### src/rtl/mem_access_unit.sv
// MEM-stage load/store sequencer for a synchronous-read data BRAM.
// Aligns stores, waits out read latency, extends load data; busy stalls the pipe.
module mem_access_unit #(
    parameter int RD_LATENCY = 1,
    parameter int ADDR_W     = 32
) (
    input  logic              clk,
    input  logic              rst,
    input  logic              req_valid,
    output logic              req_ready,
    input  logic [ADDR_W-1:0] req_addr,
    input  logic [2:0]        req_load_type,
    input  logic [3:0]        req_store_mask,
    input  logic [31:0]       req_wdata,
    input  logic [4:0]        req_rd,
    output logic [ADDR_W-3:0] mem_addr,
    output logic [3:0]        mem_we,
    output logic [31:0]       mem_wdata,
    input  logic [31:0]       mem_rdata,
    output logic              resp_valid,
    output logic [31:0]       resp_data,
    output logic [4:0]        resp_rd,
    output logic              access_err,
    output logic              busy
);

    typedef enum logic [2:0] {
        S_IDLE  = 3'd0,
        S_STORE = 3'd1,
        S_ISSUE = 3'd2,
        S_WAIT  = 3'd3,
        S_RESP  = 3'd4
    } state_t;

    localparam logic [2:0] LT_LB  = 3'd1;
    localparam logic [2:0] LT_LH  = 3'd2;
    localparam logic [2:0] LT_LW  = 3'd3;
    localparam logic [2:0] LT_LBU = 3'd4;
    localparam logic [2:0] LT_LHU = 3'd5;
    localparam logic [1:0] WAIT_LAST = 2'(RD_LATENCY - 1);

    state_t              state_q, state_d;
    logic [1:0]          cnt_q, cnt_d;
    logic [ADDR_W-3:0]   mem_addr_q, mem_addr_d;
    logic [3:0]          mem_we_q, mem_we_d;
    logic [31:0]         mem_wdata_q, mem_wdata_d;
    logic [2:0]          ld_type_q, ld_type_d;
    logic [1:0]          off_q, off_d;
    logic [4:0]          rd_q, rd_d;
    logic                resp_valid_q, resp_valid_d;
    logic [31:0]         resp_data_q, resp_data_d;
    logic [4:0]          resp_rd_q, resp_rd_d;
    logic                access_err_q, access_err_d;

    logic        accept, is_load, is_store, req_err, wait_done;
    logic        type_bad, mask_bad, is_half, is_word, misaligned;
    logic [1:0]  a_lo;
    logic [31:0] rshift, ld_ext;

    // Request classification, evaluated against the raw ID-stage controls.
    always_comb begin
        a_lo       = req_addr[1:0];
        is_load    = (req_load_type != 3'd0);
        is_store   = (req_store_mask != 4'd0);
        type_bad   = (req_load_type > LT_LHU);
        mask_bad   = !(req_store_mask == 4'b0000 || req_store_mask == 4'b0001 ||
                       req_store_mask == 4'b0011 || req_store_mask == 4'b1111);
        is_half    = (req_load_type == LT_LH) || (req_load_type == LT_LHU) ||
                     (req_store_mask == 4'b0011);
        is_word    = (req_load_type == LT_LW) || (req_store_mask == 4'b1111);
        misaligned = (is_half && a_lo[0]) || (is_word && (a_lo != 2'b00));
        req_err    = type_bad || mask_bad || (is_load && is_store) || misaligned;
        accept     = req_valid && (state_q == S_IDLE);
        wait_done  = (cnt_q == WAIT_LAST);
    end

    always_comb begin
        rshift = mem_rdata >> {off_q, 3'b000};
        case (ld_type_q)
            LT_LB:   ld_ext = {{24{rshift[7]}}, rshift[7:0]};
            LT_LH:   ld_ext = {{16{rshift[15]}}, rshift[15:0]};
            LT_LW:   ld_ext = mem_rdata;
            LT_LBU:  ld_ext = {24'd0, rshift[7:0]};
            LT_LHU:  ld_ext = {16'd0, rshift[15:0]};
            default: ld_ext = 32'd0;
        endcase
    end

    always_ff @(posedge clk) begin
        if (rst) begin
            state_q      <= S_IDLE;
            cnt_q        <= 2'd0;
            mem_addr_q   <= '0;
            mem_we_q     <= 4'd0;
            mem_wdata_q  <= 32'd0;
            ld_type_q    <= 3'd0;
            off_q        <= 2'd0;
            rd_q         <= 5'd0;
            resp_valid_q <= 1'b0;
            resp_data_q  <= 32'd0;
            resp_rd_q    <= 5'd0;
            access_err_q <= 1'b0;
        end else begin
            state_q      <= state_d;
            cnt_q        <= cnt_d;
            mem_addr_q   <= mem_addr_d;
            mem_we_q     <= mem_we_d;
            mem_wdata_q  <= mem_wdata_d;
            ld_type_q    <= ld_type_d;
            off_q        <= off_d;
            rd_q         <= rd_d;
            resp_valid_q <= resp_valid_d;
            resp_data_q  <= resp_data_d;
            resp_rd_q    <= resp_rd_d;
            access_err_q <= access_err_d;
        end
    end

    // WAIT spans the BRAM latency; read data is captured on its last cycle.
    always_comb begin
        state_d = state_q;
        cnt_d   = cnt_q;
        case (state_q)
            S_IDLE: begin
                cnt_d = 2'd0;
                if (accept && !req_err) begin
                    if (is_store)     state_d = S_STORE;
                    else if (is_load) state_d = S_ISSUE;
                end
            end
            S_STORE: state_d = S_IDLE;
            S_ISSUE: begin
                cnt_d   = 2'd0;
                state_d = S_WAIT;
            end
            S_WAIT: begin
                if (wait_done) state_d = S_RESP;
                else           cnt_d   = cnt_q + 2'd1;
            end
            S_RESP:  state_d = S_IDLE;
            default: state_d = S_IDLE;
        endcase
    end

    always_comb begin
        mem_addr_d   = mem_addr_q;
        mem_we_d     = 4'd0;
        mem_wdata_d  = mem_wdata_q;
        ld_type_d    = ld_type_q;
        off_d        = off_q;
        rd_d         = rd_q;
        resp_valid_d = 1'b0;
        resp_data_d  = resp_data_q;
        resp_rd_d    = resp_rd_q;
        access_err_d = 1'b0;
        if (accept) begin
            if (req_err) begin
                access_err_d = 1'b1;
            end else if (is_store) begin
                mem_addr_d  = req_addr[ADDR_W-1:2];
                mem_we_d    = req_store_mask << a_lo;
                mem_wdata_d = req_wdata << {a_lo, 3'b000};
            end else if (is_load) begin
                mem_addr_d = req_addr[ADDR_W-1:2];
                ld_type_d  = req_load_type;
                off_d      = a_lo;
                rd_d       = req_rd;
            end
        end
        if (state_q == S_WAIT && wait_done) begin
            resp_valid_d = 1'b1;
            resp_data_d  = ld_ext;
            resp_rd_d    = rd_q;
        end
    end

    assign req_ready  = (state_q == S_IDLE);
    assign busy       = ~req_ready;
    assign mem_addr   = mem_addr_q;
    assign mem_we     = mem_we_q;
    assign mem_wdata  = mem_wdata_q;
    assign resp_valid = resp_valid_q;
    assign resp_data  = resp_data_q;
    assign resp_rd    = resp_rd_q;
    assign access_err = access_err_q;

endmodule
### config.mk
export PLATFORM = asap7
export DESIGN_NAME = mem_access_unit
export DESIGN_NICKNAME = d
export VERILOG_FILES = /design/src/rtl/mem_access_unit.sv
export SDC_FILE = /design/constraint.sdc
export NUM_CORES = 1
export LEC_CHECK = 0
export ABC_AREA = 0
export BUFFER_PORTS_ARGS = -buffer_cell BUFx2_ASAP7_75t_R
export CORE_MARGIN = 1.5
export CORE_UTILIZATION = 57
export CORNER = BC
export DETAILED_ROUTE_END_ITERATION = 7
export HOLD_SLACK_MARGIN = 5.0
export PLACE_DENSITY = 0.95
export SETUP_SLACK_MARGIN = 5.0
export SLEW_MARGIN = 10
export SYNTH_ARGS = -nofsm -noshare
export SYNTH_HDL_FRONTEND = slang
export SYNTH_SLANG_ARGS = --single-unit
### constraint.sdc
# times in ps, capacitances in fF
create_clock -name clk -period 395 [get_ports clk]
set_input_delay 39.5 -clock clk [delete_from_list [all_inputs] [get_ports clk]]
set_output_delay 39.5 -clock clk [all_outputs]
set_load 1 [all_outputs]
# Word-level counts from Yosys, hierarchy flattened

Index checks and enable logic that the tools add are counted.

Flip-flop bits (word level): 120
Input port bits: 111
Output and inout bits: 107
Word-level logic and storage cells: 84

Add/sub/neg operators: 1
Magnitude comparators: 1
Equal/unequal tests: 17
Shift operators: 3
Mux-type cells: 12
Bitwise gates (word level): 4
Reduce and logical (&&, ||, !) cells: 34

Operator list:

| operator                                       | count |
|---|---|
| case mux 32 bit (5 select lines)               | 1 |
| two-way mux 30 bit                             | 2 |
| << shifter 32 x 5 -> 32 bit                    | 1 |
| >> shifter 32 x 5 -> 16 bit                    | 1 |
| == test 3 x 2 -> 1 bit (second input constant) | 6 |
| two-way mux 3 bit                              | 4 |
| logical OR 1 bit                               | 10 |
| == test 3 bit (second input constant)          | 3 |
| case mux 3 bit (3 select lines)                | 1 |
| AND reduction 3 bit                            | 3 |
| logical AND 1 bit                              | 6 |
| nonzero test 2 bit                             | 3 |
| == test 4 x 1 -> 1 bit (second input constant) | 1 |
| == test 4 x 2 -> 1 bit (second input constant) | 1 |
| == test 4 bit (second input constant)          | 1 |
| logical NOT 4 bit                              | 1 |
| != test 2 bit (second input constant)          | 2 |
| inverter 1 bit                                 | 4 |
| case mux 2 bit (2 select lines)                | 1 |
| AND reduction 4 bit                            | 1 |
| nonzero test 4 bit                             | 1 |
| OR reduction 2 bit                             | 2 |
| OR reduction 4 bit                             | 1 |
| << shifter 4 x 2 -> 4 bit                      | 1 |
| other kinds (12)                               | 14 |

# Logic depth before layout (Yosys ltp)

Gate-level depths: netlist (run 1).

Depth after elaboration: 12
Depth in mapped cells: 9

# Worst setup path after synthesis (run 1)

No wires, ideal clock.

Path kind: input -> register
Start: in req_addr[0]
End: reg mem_wdata_q[24], in the netlist mem_wdata[24]
Arrival: 215.3 ps
Required time: 381.0 ps
Path slack: 165.7 ps
Stages on the path: 9
Cells stage by stage: BUFx6f > OR2x2 > AO33x2 > OA21x2 > OR4x1 > OR3x1 > BUFx6f > BUFx12f > OAI22x1

Cells in the longest elaborated chain, start to end: 6
Elaborated cells between the ends (all ways): 8
Classes of those cells: 1 x shift; 1 x bitwise; 6 x reduce/logical

Ends and longest elaborated chain:

| element                                                             | RTL line | text |
|---|---|---|
| start, declared                                                     | 11       | `input logic [ADDR_W-1:0] req_addr,` |
| branches (longest 6 deep; another with << shifter 32 x 5 -> 32 bit) | n/a      |  |
| end signal, assigned                                                | 108      | `mem_wdata_q <= mem_wdata_d;` |
| end, declared                                                       | 46       | `logic [31:0] mem_wdata_q, mem_wdata_d;` |

Several ways; the timed one is not identified.
A chain may end at the register's enable or synchronous reset.

# Worst setup path in the final report (run 1)

Start: reg off_q[1]
End: reg resp_data_q[22], in the netlist resp_data[22]

Cells in the longest elaborated chain, start to end: 2

Ends and longest elaborated chain:

| element                          | RTL line | text |
|---|---|---|
| start, declared                  | 48       | `logic [1:0] off_q, off_d;` |
| start signal, assigned           | 97       | `off_q <= 2'd0;` |
| start signal, assigned           | 110      | `off_q <= off_d;` |
| >> shifter 32 x 5 -> 16 bit      | 78       | `rshift = mem_rdata >> {off_q, 3'b000};` |
| case mux 32 bit (5 select lines) | 79       | `case (ld_type_q)` |
| end signal, assigned             | 113      | `resp_data_q <= resp_data_d;` |
| end, declared                    | 51       | `logic [31:0] resp_data_q, resp_data_d;` |

Every way passes these cells.

==> run metrics, run 1 <==
ratio of routed vias to standard cells 7.14; Final Instance Count excl. Fillers 1094; Critical Path End resp_data[22]; most common cell in the netlist INVx1; Post-DP HPWL 1670 um; top cells by area in the synthesized netlist DFFHQNx1 (39%), NAND2x1 (9.6%), OA211x2 (8.8%); maximum clock frequency ~3.5 GHz; Hold/Removal Path Class input port to flop; startpoint class of the critical path flop; ratio of cells with drive above 1 in the final layout around 44%; Detailed Route Iter0 Violations 232; crit-path max cell delay 70 ps; share of flip-flops with an asynchronous set or reset 0%; placed insts slightly below 1000; # resized after CTS 0; total of hold buffers inserted after clock tree synthesis 72; Die Outline Area 241 um^2; Top FF cell, synth DFFHQNx1; grt ovf 0; wire length of the first global-routing pass approximately 3600 um; area of the core ~150 um^2; leakage power figure about 70 nW; minimum period implied by the final worst setup slack 283 ps; P per Cell Area 9800 mW/mm^2; RSZ-0062 raised after global routing no; H-Tree Level Count 4; die height roughly 16 um; CP startpoint off_q[1]; Final GP Congestion 0.593; post-detailed-route DRC marker count 0; IO Port Bufs 217; register clock-pin slew on the reported worst setup and hold paths approximately 12 ps; peak supply drop 0.00386 V; category of the most critical setup path flop to flop; endpoint of the worst-slack reg-to-reg timing path resp_data[22]; CTS sink cnt 120; DR vias 7814; Yosys warning total 1; Routed WL per cell 2.14 um; arrival time worst endpoint about 330 ps; Fin. Hold Viols 0; critical path capture point type flop; cell occurring most often along the worst timing path AOI21x1; library cell occupying the most area in the post-synthesis netlist DFFHQNx1; launching point of the worst reg2reg path off_q[1]; clock network latency to the later pin of the worst-skew pair ~60 ps; most frequent cells after synthesis INVx1 (153), DFFHQNx1 (120), NAND2x1 (98); Final nets 1103; post-CTS setup buffer count 0; number of top-level pins 218; clock root cell BUFx4; r2r worst-path depth 6; die span in x 15.5 um; area share of the largest cell type after synthesis 39.2%; starting density of the core between 50% and 60%; Max Fanout on Critical Path 16; antenna violation net count after detailed routing 0; distinct cell type count of the synthesized netlist 32; post-route fraction of the period consumed by the critical path 71.8%; chain of cells forming the critical path INVx1 -> AOI21x1 -> AOI21x1 -> AO21x1 -> NOR2x1 -> AOI221x1; Overall Global Routing Usage 11.5%; register bit total from synthesis between 100 and 150; status complete, no violations; count of final setup violators 0; synthesized instance count 723; detailed-router iteration count before antenna repair 4; vias in the first global route 7221; post-synthesis to final-layout area growth 28.6%; count of pins over their slew limit 0; count of antenna diodes in the layout 0; clk_skew roughly 3.0 ps; slack of the worst reg-to-reg path between 100 and 150 ps; Top delay family on crit path compound AO/OA/AOI/OAI gates; Stages on worst setup path 6; setup TNS 0 ps; sequential element share of the synthesized area 39.2%; routed wire length 2340 um; count of buffering cells on the critical path with inverters included 1; endpoint required time on the critical path between 400 and 500 ps; number of nets in the synthesized netlist ~830; max-cap violation count 0; mean instance size in the synthesized netlist between 0.1 and 0.15 um^2; transition time at the pin with the least slew margin 144 ps; relative slew slack ~55%; Core Rows between 40 and 50; cts bufs inserted 17; clock tree from TritonCTS done; CP max-delay cell DFFHQNx1; largest net degree at the start of global routing 52; post-synth design cell area between 80 and 90 um^2; clk buf depth 2
[registers in the layout, summed over array words and instances, names as in the netlist]
name,cells
rd_q,5
mem_we,4
resp_rd,5
state_q,3
resp_valid,1
ld_type_q,3
access_err,1
off_q,2
resp_data,32
mem_wdata,32
cnt_q,2
mem_addr,30
[metrics by stage]
step           worst slack [ps]  total power (W)  hold slack [ps]  util (%)  cell area (um^2)
2_1_floorplan               166         0.000563             34.4         -              89.2
4_1_cts                     122          0.00112             5.08      75.6               115
3_3_place_gp                119         0.000603             35.3      68.8               104
5_1_grt                     106          0.00115             5.53      75.7               115
3_5_place_dp                114         0.000604             35.4      68.8               104
6_report                    112          0.00112             6.76      75.7               115
[placed cells by master, fill, tap and decap left out]
cell      synthesis  final
AO32x1           20     20
NAND2x1          98     98
AOI22x1           7      7
BUFx2            38    295
NOR3x1            1      1
BUFx10            0     16
AOI221x1         16     16
OR3x1             5      5
BUFx12            0      4
AO21x1           30     30
BUFx4             0      1
AO221x1          11     11
AND2x2           32     32
XNOR2x2           1      1
BUFx3             6      8
AOI211x1          2      2
OAI22x1          22     22
AND4x1            5      5
OR2x2            10     10
OA21x2            4      4
AO33x2            1      1
INVx3             0      6
AO22x1           11     11
AOI21x1          12     12
OAI21x1           3      3
OR5x1             4      4
AND3x1           16     16
OR4x1             5      5
OA211x2          67     67
NOR2x1           17     17
DFFHQNx1        120    120
AND5x1            1      1
INVx1           153    153
[routing by layer]
layer	vias up	share of wire, %	GRT usage [%]	routed length (um)
M1	2984	-	-	-
M2	3965	34	25.1	789
M3	713	46	21.8	1060
M4	152	15	5.13	340
M5	0	6.1	4.45	142
M6	0	0	0	0
M7	-	0	0	0
[worst min-delay path, delay by kind of cell]
family,cells,cell delay (ps)
AO/OA/AOI/OAI,1,16
buffers and inverters,2,24
[where the power goes]
group	switching (W)	internal (W)	leakage, nW
Sequential	0.00000449	0.000467	19.8
Clock	0.000189	0.000326	4.59
Combinational	0.0000678	0.0000698	45.6
Total	0.000261	0.000863	70.0
[worst min path at each step]
stage	from	to	slack, ps	cells after the start
2_1_floorplan	mem_wdata[8]	mem_wdata[8]	34	1
3_3_place_gp	mem_wdata[13]	mem_wdata[13]	35	1
3_5_place_dp	mem_wdata[23]	mem_wdata[23]	35	1
4_1_cts	req_valid	access_err	5	3
5_1_grt	req_wdata[6]	mem_wdata[6]	6	3
6_report	req_wdata[4]	mem_wdata[4]	7	3
[cell families (layout without fill, tap and decap cells)]
| group | count (synthesis) | in the layout | share of synthesized area (%) |
|---|---|---|---|
| flip-flops | 120 | 120 | 39.2 |
| XOR/XNOR | 1 | 1 | 0.180 |
| buffers and inverters | 202 | 483 | 12.1 |
| AND/OR/NAND/NOR | 194 | 194 | 19.4 |
| AO/OA/AOI/OAI | 206 | 206 | 29.1 |
[area by class of cell]
class | instances | area (um^2)
clock buffers | 25 | 4.59
clock inverters | 6 | 0.437
fillers | 656 | 36.8
inverters | 153 | 6.69
multi-input cells | 401 | 43.5
flip-flops and latches | 120 | 35.0
well taps | 90 | 2.62
repair buffers | 299 | 21.9
Power figures use the tool's default switching activity.
==> run 2: changes to the inputs <==
--- a/config.mk
+++ b/config.mk
@@ -8,11 +8,11 @@
 export ABC_AREA = 0
 export BUFFER_PORTS_ARGS = -buffer_cell BUFx2_ASAP7_75t_R
 export CORE_MARGIN = 1.5
-export CORE_UTILIZATION = 57
+export CORE_UTILIZATION = 48
 export CORNER = BC
 export DETAILED_ROUTE_END_ITERATION = 7
 export HOLD_SLACK_MARGIN = 5.0
-export PLACE_DENSITY = 0.95
+export PLACE_DENSITY = 0.88
 export SETUP_SLACK_MARGIN = 5.0
 export SLEW_MARGIN = 10
 export SYNTH_ARGS = -nofsm -noshare
==> constraint.sdc (replaced) <==
# times in ps, capacitances in fF
create_clock -name clk -period 250 [get_ports clk]
set_input_delay 25 -clock clk [delete_from_list [all_inputs] [get_ports clk]]
set_output_delay 25 -clock clk [all_outputs]
set_load 1 [all_outputs]
==> run metrics, run 2 (same netlist as run 1, synthesis figures left out) <==
maximum clock frequency 4.24 GHz (+20%); clock root cell BUFx4; clock network latency to the later pin of the worst-skew pair 63 ps (+2 ps); Post-DP HPWL 1700 um (+1.7%); relative slew slack 61.0% (+6.1 points); post-route fraction of the period consumed by the critical path 94.4% (+23 points); antenna violation net count after detailed routing 0 (unchanged); placed insts 1015 (+2.6%); Core Rows 50 (+11%); count of buffering cells on the critical path with inverters included 1 (unchanged); CTS sink cnt 120 (unchanged); area of the core 184 um^2 (+21%); grt ovf 0 (unchanged); Overall Global Routing Usage 11.8% (+0.28 points); leakage power figure 80.8 nW (+15%); post-CTS setup buffer count 0 (unchanged); H-Tree Level Count 4 (unchanged); post-synthesis to final-layout area growth 44.7%; Max Fanout on Critical Path 30 (+14); RSZ-0062 raised after global routing no; detailed-router iteration count before antenna repair 4 (unchanged); vias in the first global route 8337 (+15%); die span in x 16.6 um (+7.2%); transition time at the pin with the least slew margin 125 ps (-19.6 ps); Top delay family on crit path simple AND/OR/NAND/NOR gates; clk_skew 3.85 ps (+0.809 ps); endpoint required time on the critical path 306 ps (-135 ps); count of pins over their slew limit 0 (unchanged); Setup Slack @ Placement 8.27 ps (-106 ps); WL M4 339 um (-0.29%); cts bufs inserted 17 (unchanged); count of filler cells inserted in the layout 739 (+13%); die height 16.6 um (+7.2%); Final GP Congestion 0.566 (-4.5%); Final Instance Count excl. Fillers 1277 (+17%); Detail Route M3 WL 1400 um (+32%); most used cells in the layout excluding fill and tap cells BUFx2 (447), INVx1 (153), DFFHQNx1 (120); count of final setup violators 0 (unchanged); category of the most critical setup path flop to flop; chain of cells forming the critical path AND3x1 -> NAND2x1 -> OR4x1 -> OR2x2 -> OA211x2 -> BUFx2; starting density of the core 48.6% (-10 points); most common library cell in the layout ignoring fill and taps BUFx2; detailed-routing wirelength on M2 877 um (+11%); Fin. Hold Viols 0 (unchanged); IO Port Bufs 217 (unchanged); ratio of routed vias to standard cells 6.93 (-3.0%); clk buf depth 2 (unchanged); max-cap violation count 0 (unchanged); ratio of cells with drive above 1 in the final layout 52.6% (+8.3 points); post-detailed-route DRC marker count 0 (unchanged); DR vias 8845 (+13%); arrival time worst endpoint 292 ps (-37 ps); clock tree from TritonCTS done; P per Cell Area 15400 mW/mm^2 (+57%); largest net degree at the start of global routing 60 (+15%); Final nets 1275 (+16%); wire length of the first global-routing pass 4250 um (+16%); status complete, no violations; crit-path max cell delay 51 ps (-19 ps); register clock-pin slew on the reported worst setup and hold paths 12 ps (about the same); Detailed Route Iter0 Violations 329 (+42%); Routed WL per cell 2.21 um (+3.4%); peak supply drop 0.00723 V (+87%); startpoint class of the critical path flop; count of antenna diodes in the layout 0 (unchanged); routed wire length 2820 um (+21%); setup TNS 0 ps (unchanged); final worst-path setup slack 14.0 ps (-97.6 ps); number of top-level pins 218 (unchanged); minimum period implied by the final worst setup slack 236 ps (-47.4 ps); Die Outline Area 277 um^2 (+15%); Hold/Removal Path Class input port to flop; worst hold slack after final layout 7.15 ps (+0.380 ps); CP max-delay cell DFFHQNx1; critical path capture point type flop
-- run 2: metal layers --
metal	global-route usage, %	share of wire [%]	up-vias
M1	-	-	3329
M2	23.6	31	4432
M3	24.7	50	875
M4	3.71	12	209
M5	5.35	7.1	0
M6	0	0	0
M7	0	0	-
-- run 2: tightest hold or removal path: cells and delay by family --
| kind | cells | cell delay (ps) |
|---|---|---|
| buf+inv | 3 | 35 |
| compound gates | 1 | 21 |
-- run 2: path summary, 6_finish.rpt --
| kind | startpoint | end | slack [ps] | cells after the start |
|---|---|---|---|---|
| min | req_addr[28] | mem_addr[26] | 7 | 4 |
| min reg2reg | mem_wdata[11] | mem_wdata[11] | 36 | 1 |
| max | state_q[2] | mem_addr[3] | 14 | 6 |
| max reg2reg | state_q[2] | mem_addr[3] | 14 | 6 |
-- run 2: cell type report --
| class | count | area, um^2 | share of cell area [%] |
|---|---|---|---|
| clock buffers | 21 | 4.91 | 3.80 |
| clock inverters | 11 | 1.18 | 0.915 |
| inverters | 153 | 6.69 | 5.18 |
| multi-input cells | 401 | 43.5 | 33.7 |
| flip-flops and latches | 120 | 35.0 | 27.1 |
| well taps | 100 | 2.92 | 2.26 |
| repair buffers | 471 | 34.9 | 27.0 |
-- run 2: repair_timing --
action	CTS	global route
hold buffers	210	20
gates resized for setup	0	1
endpoints found under the hold margin	111	20
setup endpoints to repair	0	16
-- run 2: where the power goes --
part | switching, W | internal, W | leakage, nW
Sequential | 0.00000684 | 0.000737 | 19.8
Clock | 0.000370 | 0.000599 | 5.77
Combinational | 0.000127 | 0.000153 | 55.3
Total | 0.000504 | 0.00149 | 80.8
-- run 2: stage by stage --
stage / util [%] / power [W] / instance area (um^2)
floorplan: - / 0.000890 / 89.2
global placement: 57.8 / 0.000959 / 106
detailed placement: 57.8 / 0.000961 / 106
CTS: 69.5 / 0.00198 / 128
global route: 70.3 / 0.00203 / 129
finish: 70.3 / 0.00199 / 129
==> run 3: changes to the inputs <==
--- a/config.mk
+++ b/config.mk
@@ -8,11 +8,10 @@
 export ABC_AREA = 0
 export BUFFER_PORTS_ARGS = -buffer_cell BUFx2_ASAP7_75t_R
 export CORE_MARGIN = 1.5
-export CORE_UTILIZATION = 48
+export CORE_UTILIZATION = 57
 export CORNER = BC
 export DETAILED_ROUTE_END_ITERATION = 7
-export HOLD_SLACK_MARGIN = 5.0
-export PLACE_DENSITY = 0.88
+export PLACE_DENSITY = 0.95
 export SETUP_SLACK_MARGIN = 5.0
 export SLEW_MARGIN = 10
 export SYNTH_ARGS = -nofsm -noshare
==> constraint.sdc (replaced) <==
# times in ps, capacitances in fF
create_clock -name clk -period 290 [get_ports clk]
set_input_delay 29 -clock clk [delete_from_list [all_inputs] [get_ports clk]]
set_output_delay 29 -clock clk [all_outputs]
set_load 1 [all_outputs]
==> run metrics, run 3 (same netlist as run 1, synthesis figures left out) <==
status complete, no violations; post-CTS setup buffer count 0 (unchanged); ratio of cells with drive above 1 in the final layout 48.2% (-4.4 points); Die Outline Area 241 um^2 (-13%); most common library cell in the layout ignoring fill and taps BUFx2; count of antenna diodes in the layout 0 (unchanged); minimum period implied by the final worst setup slack 256 ps (+20.4 ps); count of pins over their slew limit 0 (unchanged); RSZ-0062 raised after global routing no; worst hold slack after final layout 2.36 ps (-4.78 ps); clk buf depth 2 (unchanged); Overall Global Routing Usage 12.7% (+0.91 points); ratio of routed vias to standard cells 7.18 (+3.7%); CTS sink cnt 120 (unchanged); detailed-router iteration count before antenna repair 4 (unchanged); post-detailed-route DRC marker count 0 (unchanged); setup TNS 0 ps (unchanged); Hold/Removal Path Class input port to flop; maximum clock frequency 3.90 GHz (-7.9%); wire length of the first global-routing pass 3960 um (-6.8%); H-Tree Level Count 4 (unchanged); clock network latency to the later pin of the worst-skew pair 64 ps (about the same); cts bufs inserted 17 (unchanged); IO Port Bufs 217 (unchanged); routed wire length 2610 um (-7.5%); die height 15.5 um (-6.8%); category of the most critical setup path flop to flop; peak supply drop 0.00466 V (-36%); endpoint required time on the critical path 337 ps (+31 ps); die span in x 15.5 um (-6.8%); register clock-pin slew on the reported worst setup and hold paths 10 ps (-2 ps); Core Rows 45 (-10%); area of the core 152 um^2 (-18%); max-cap violation count 0 (unchanged); clock root cell BUFx4; arrival time worst endpoint 303 ps (+11 ps); count of final setup violators 0 (unchanged); clk_skew 4.68 ps (+0.824 ps); Max Fanout on Critical Path 16 (-47%); critical path capture point type flop; # resized after CTS 0 (unchanged); antenna violation net count after detailed routing 0 (unchanged); number of top-level pins 218 (unchanged); Routed WL per cell 2.23 um (+1.0%); relative slew slack 60.0% (-0.98 points); transition time at the pin with the least slew margin 128 ps (+3.14 ps); Final GP Congestion 0.597 (+5.5%); DR vias 8394 (-5.1%); grt ovf 0 (unchanged); most used cells in the layout excluding fill and tap cells BUFx2 (364), INVx1 (153), DFFHQNx1 (120); Post-DP HPWL 1650 um (-2.7%); P per Cell Area 13800 mW/mm^2 (-11%); Fin. Hold Viols 0 (unchanged); count of filler cells inserted in the layout 580 (-22%); starting density of the core 58.9% (+10 points); Detailed Route Iter0 Violations 286 (-13%); vias in the first global route 7658 (-8.1%); startpoint class of the critical path flop; largest net degree at the start of global routing 61 (+1.7%); Final nets 1178 (-7.6%); post-route fraction of the period consumed by the critical path 88.4% (-6.0 points); Register Area 35.0 um^2 (unchanged); area of the multi-input gates 43.5 um^2 (-0.13%); post-synthesis to final-layout area growth 35.9%; clock tree from TritonCTS done; leakage power figure 74.9 nW (-7.3%)
-- run 3: cell count changes in the layout (fill, tap and decap cells not counted), moves of 2 or more --
| cell | previous run | this run |
|---|---|---|
| BUFx2 | 447 | 364 |
| INVx5 | 4 | 0 |
| BUFx3 | 20 | 10 |
| BUFx4f | 0 | 4 |
| INVx6 | 6 | 0 |
| BUFx6f | 4 | 2 |
| BUFx12 | 1 | 4 |
-- run 3: path summary, 6_finish.rpt --
path	from	endpoint	slack (ps)	depth (start not counted)
max	off_q[1]	resp_data[20]	34	6
min	mem_rdata[29]	resp_data[29]	2	4
max reg2reg	off_q[1]	resp_data[20]	34	6
min reg2reg	mem_wdata[23]	mem_wdata[23]	36	1
-- run 3: area by class of cell --
type | instances | area share [%]
Multi-Input combinational cell | 401 | 35.8
Sequential cell | 120 | 28.9
Timing Repair Buffer | 374 | 22.7
Inverter | 153 | 5.52
Clock buffer | 29 | 4.77
Tap cell | 90 | 2.16
Clock inverter | 2 | 0.120
-- run 3: metal layers --
layer	vias up	part of all wire, %	global-route usage, %	routed length (um)
M7	-	0	0	0
M1	3134	-	-	-
M5	0	6.1	5.34	159
M6	0	0	0	0
M4	172	13	4.54	351
M2	4233	32	26.9	841
M3	855	48	25.3	1260
-- run 3: worst max-delay path: stages, from the launching register on --
cell      delay, ps
DFFHQNx1         52
INVx1            36
AOI21x1          20
AOI21x1          14
AO21x1           31
NOR2x1           60
AOI221x1         23
-- run 3: repair_timing --
item | CTS | global route
hold buffers | 143 | 2
setup endpoints to repair | 0 | 0
endpoints found under the hold margin | 89 | 4
-- run 3: report_power, final --
group          internal, W  leakage (nW)  total [W]  switching, W
clock network     0.000555          5.57   0.000817      0.000263
registers         0.000636          19.8   0.000642    0.00000574
logic             0.000112          49.5   0.000214      0.000102
-- run 3: through the flow --
step	setup slack, ps	cell area, um^2	std cells	util [%]	total power, W
global route	27.1	121	1169	80.0	0.00170
CTS	41.0	121	1167	79.9	0.00167
detailed placement	36.3	105	993	69.1	0.000823
finish	33.7	121	1169	80.0	0.00167
floorplan	71.2	89.2	723	-	0.000767
global placement	40.1	105	993	69.1	0.000822
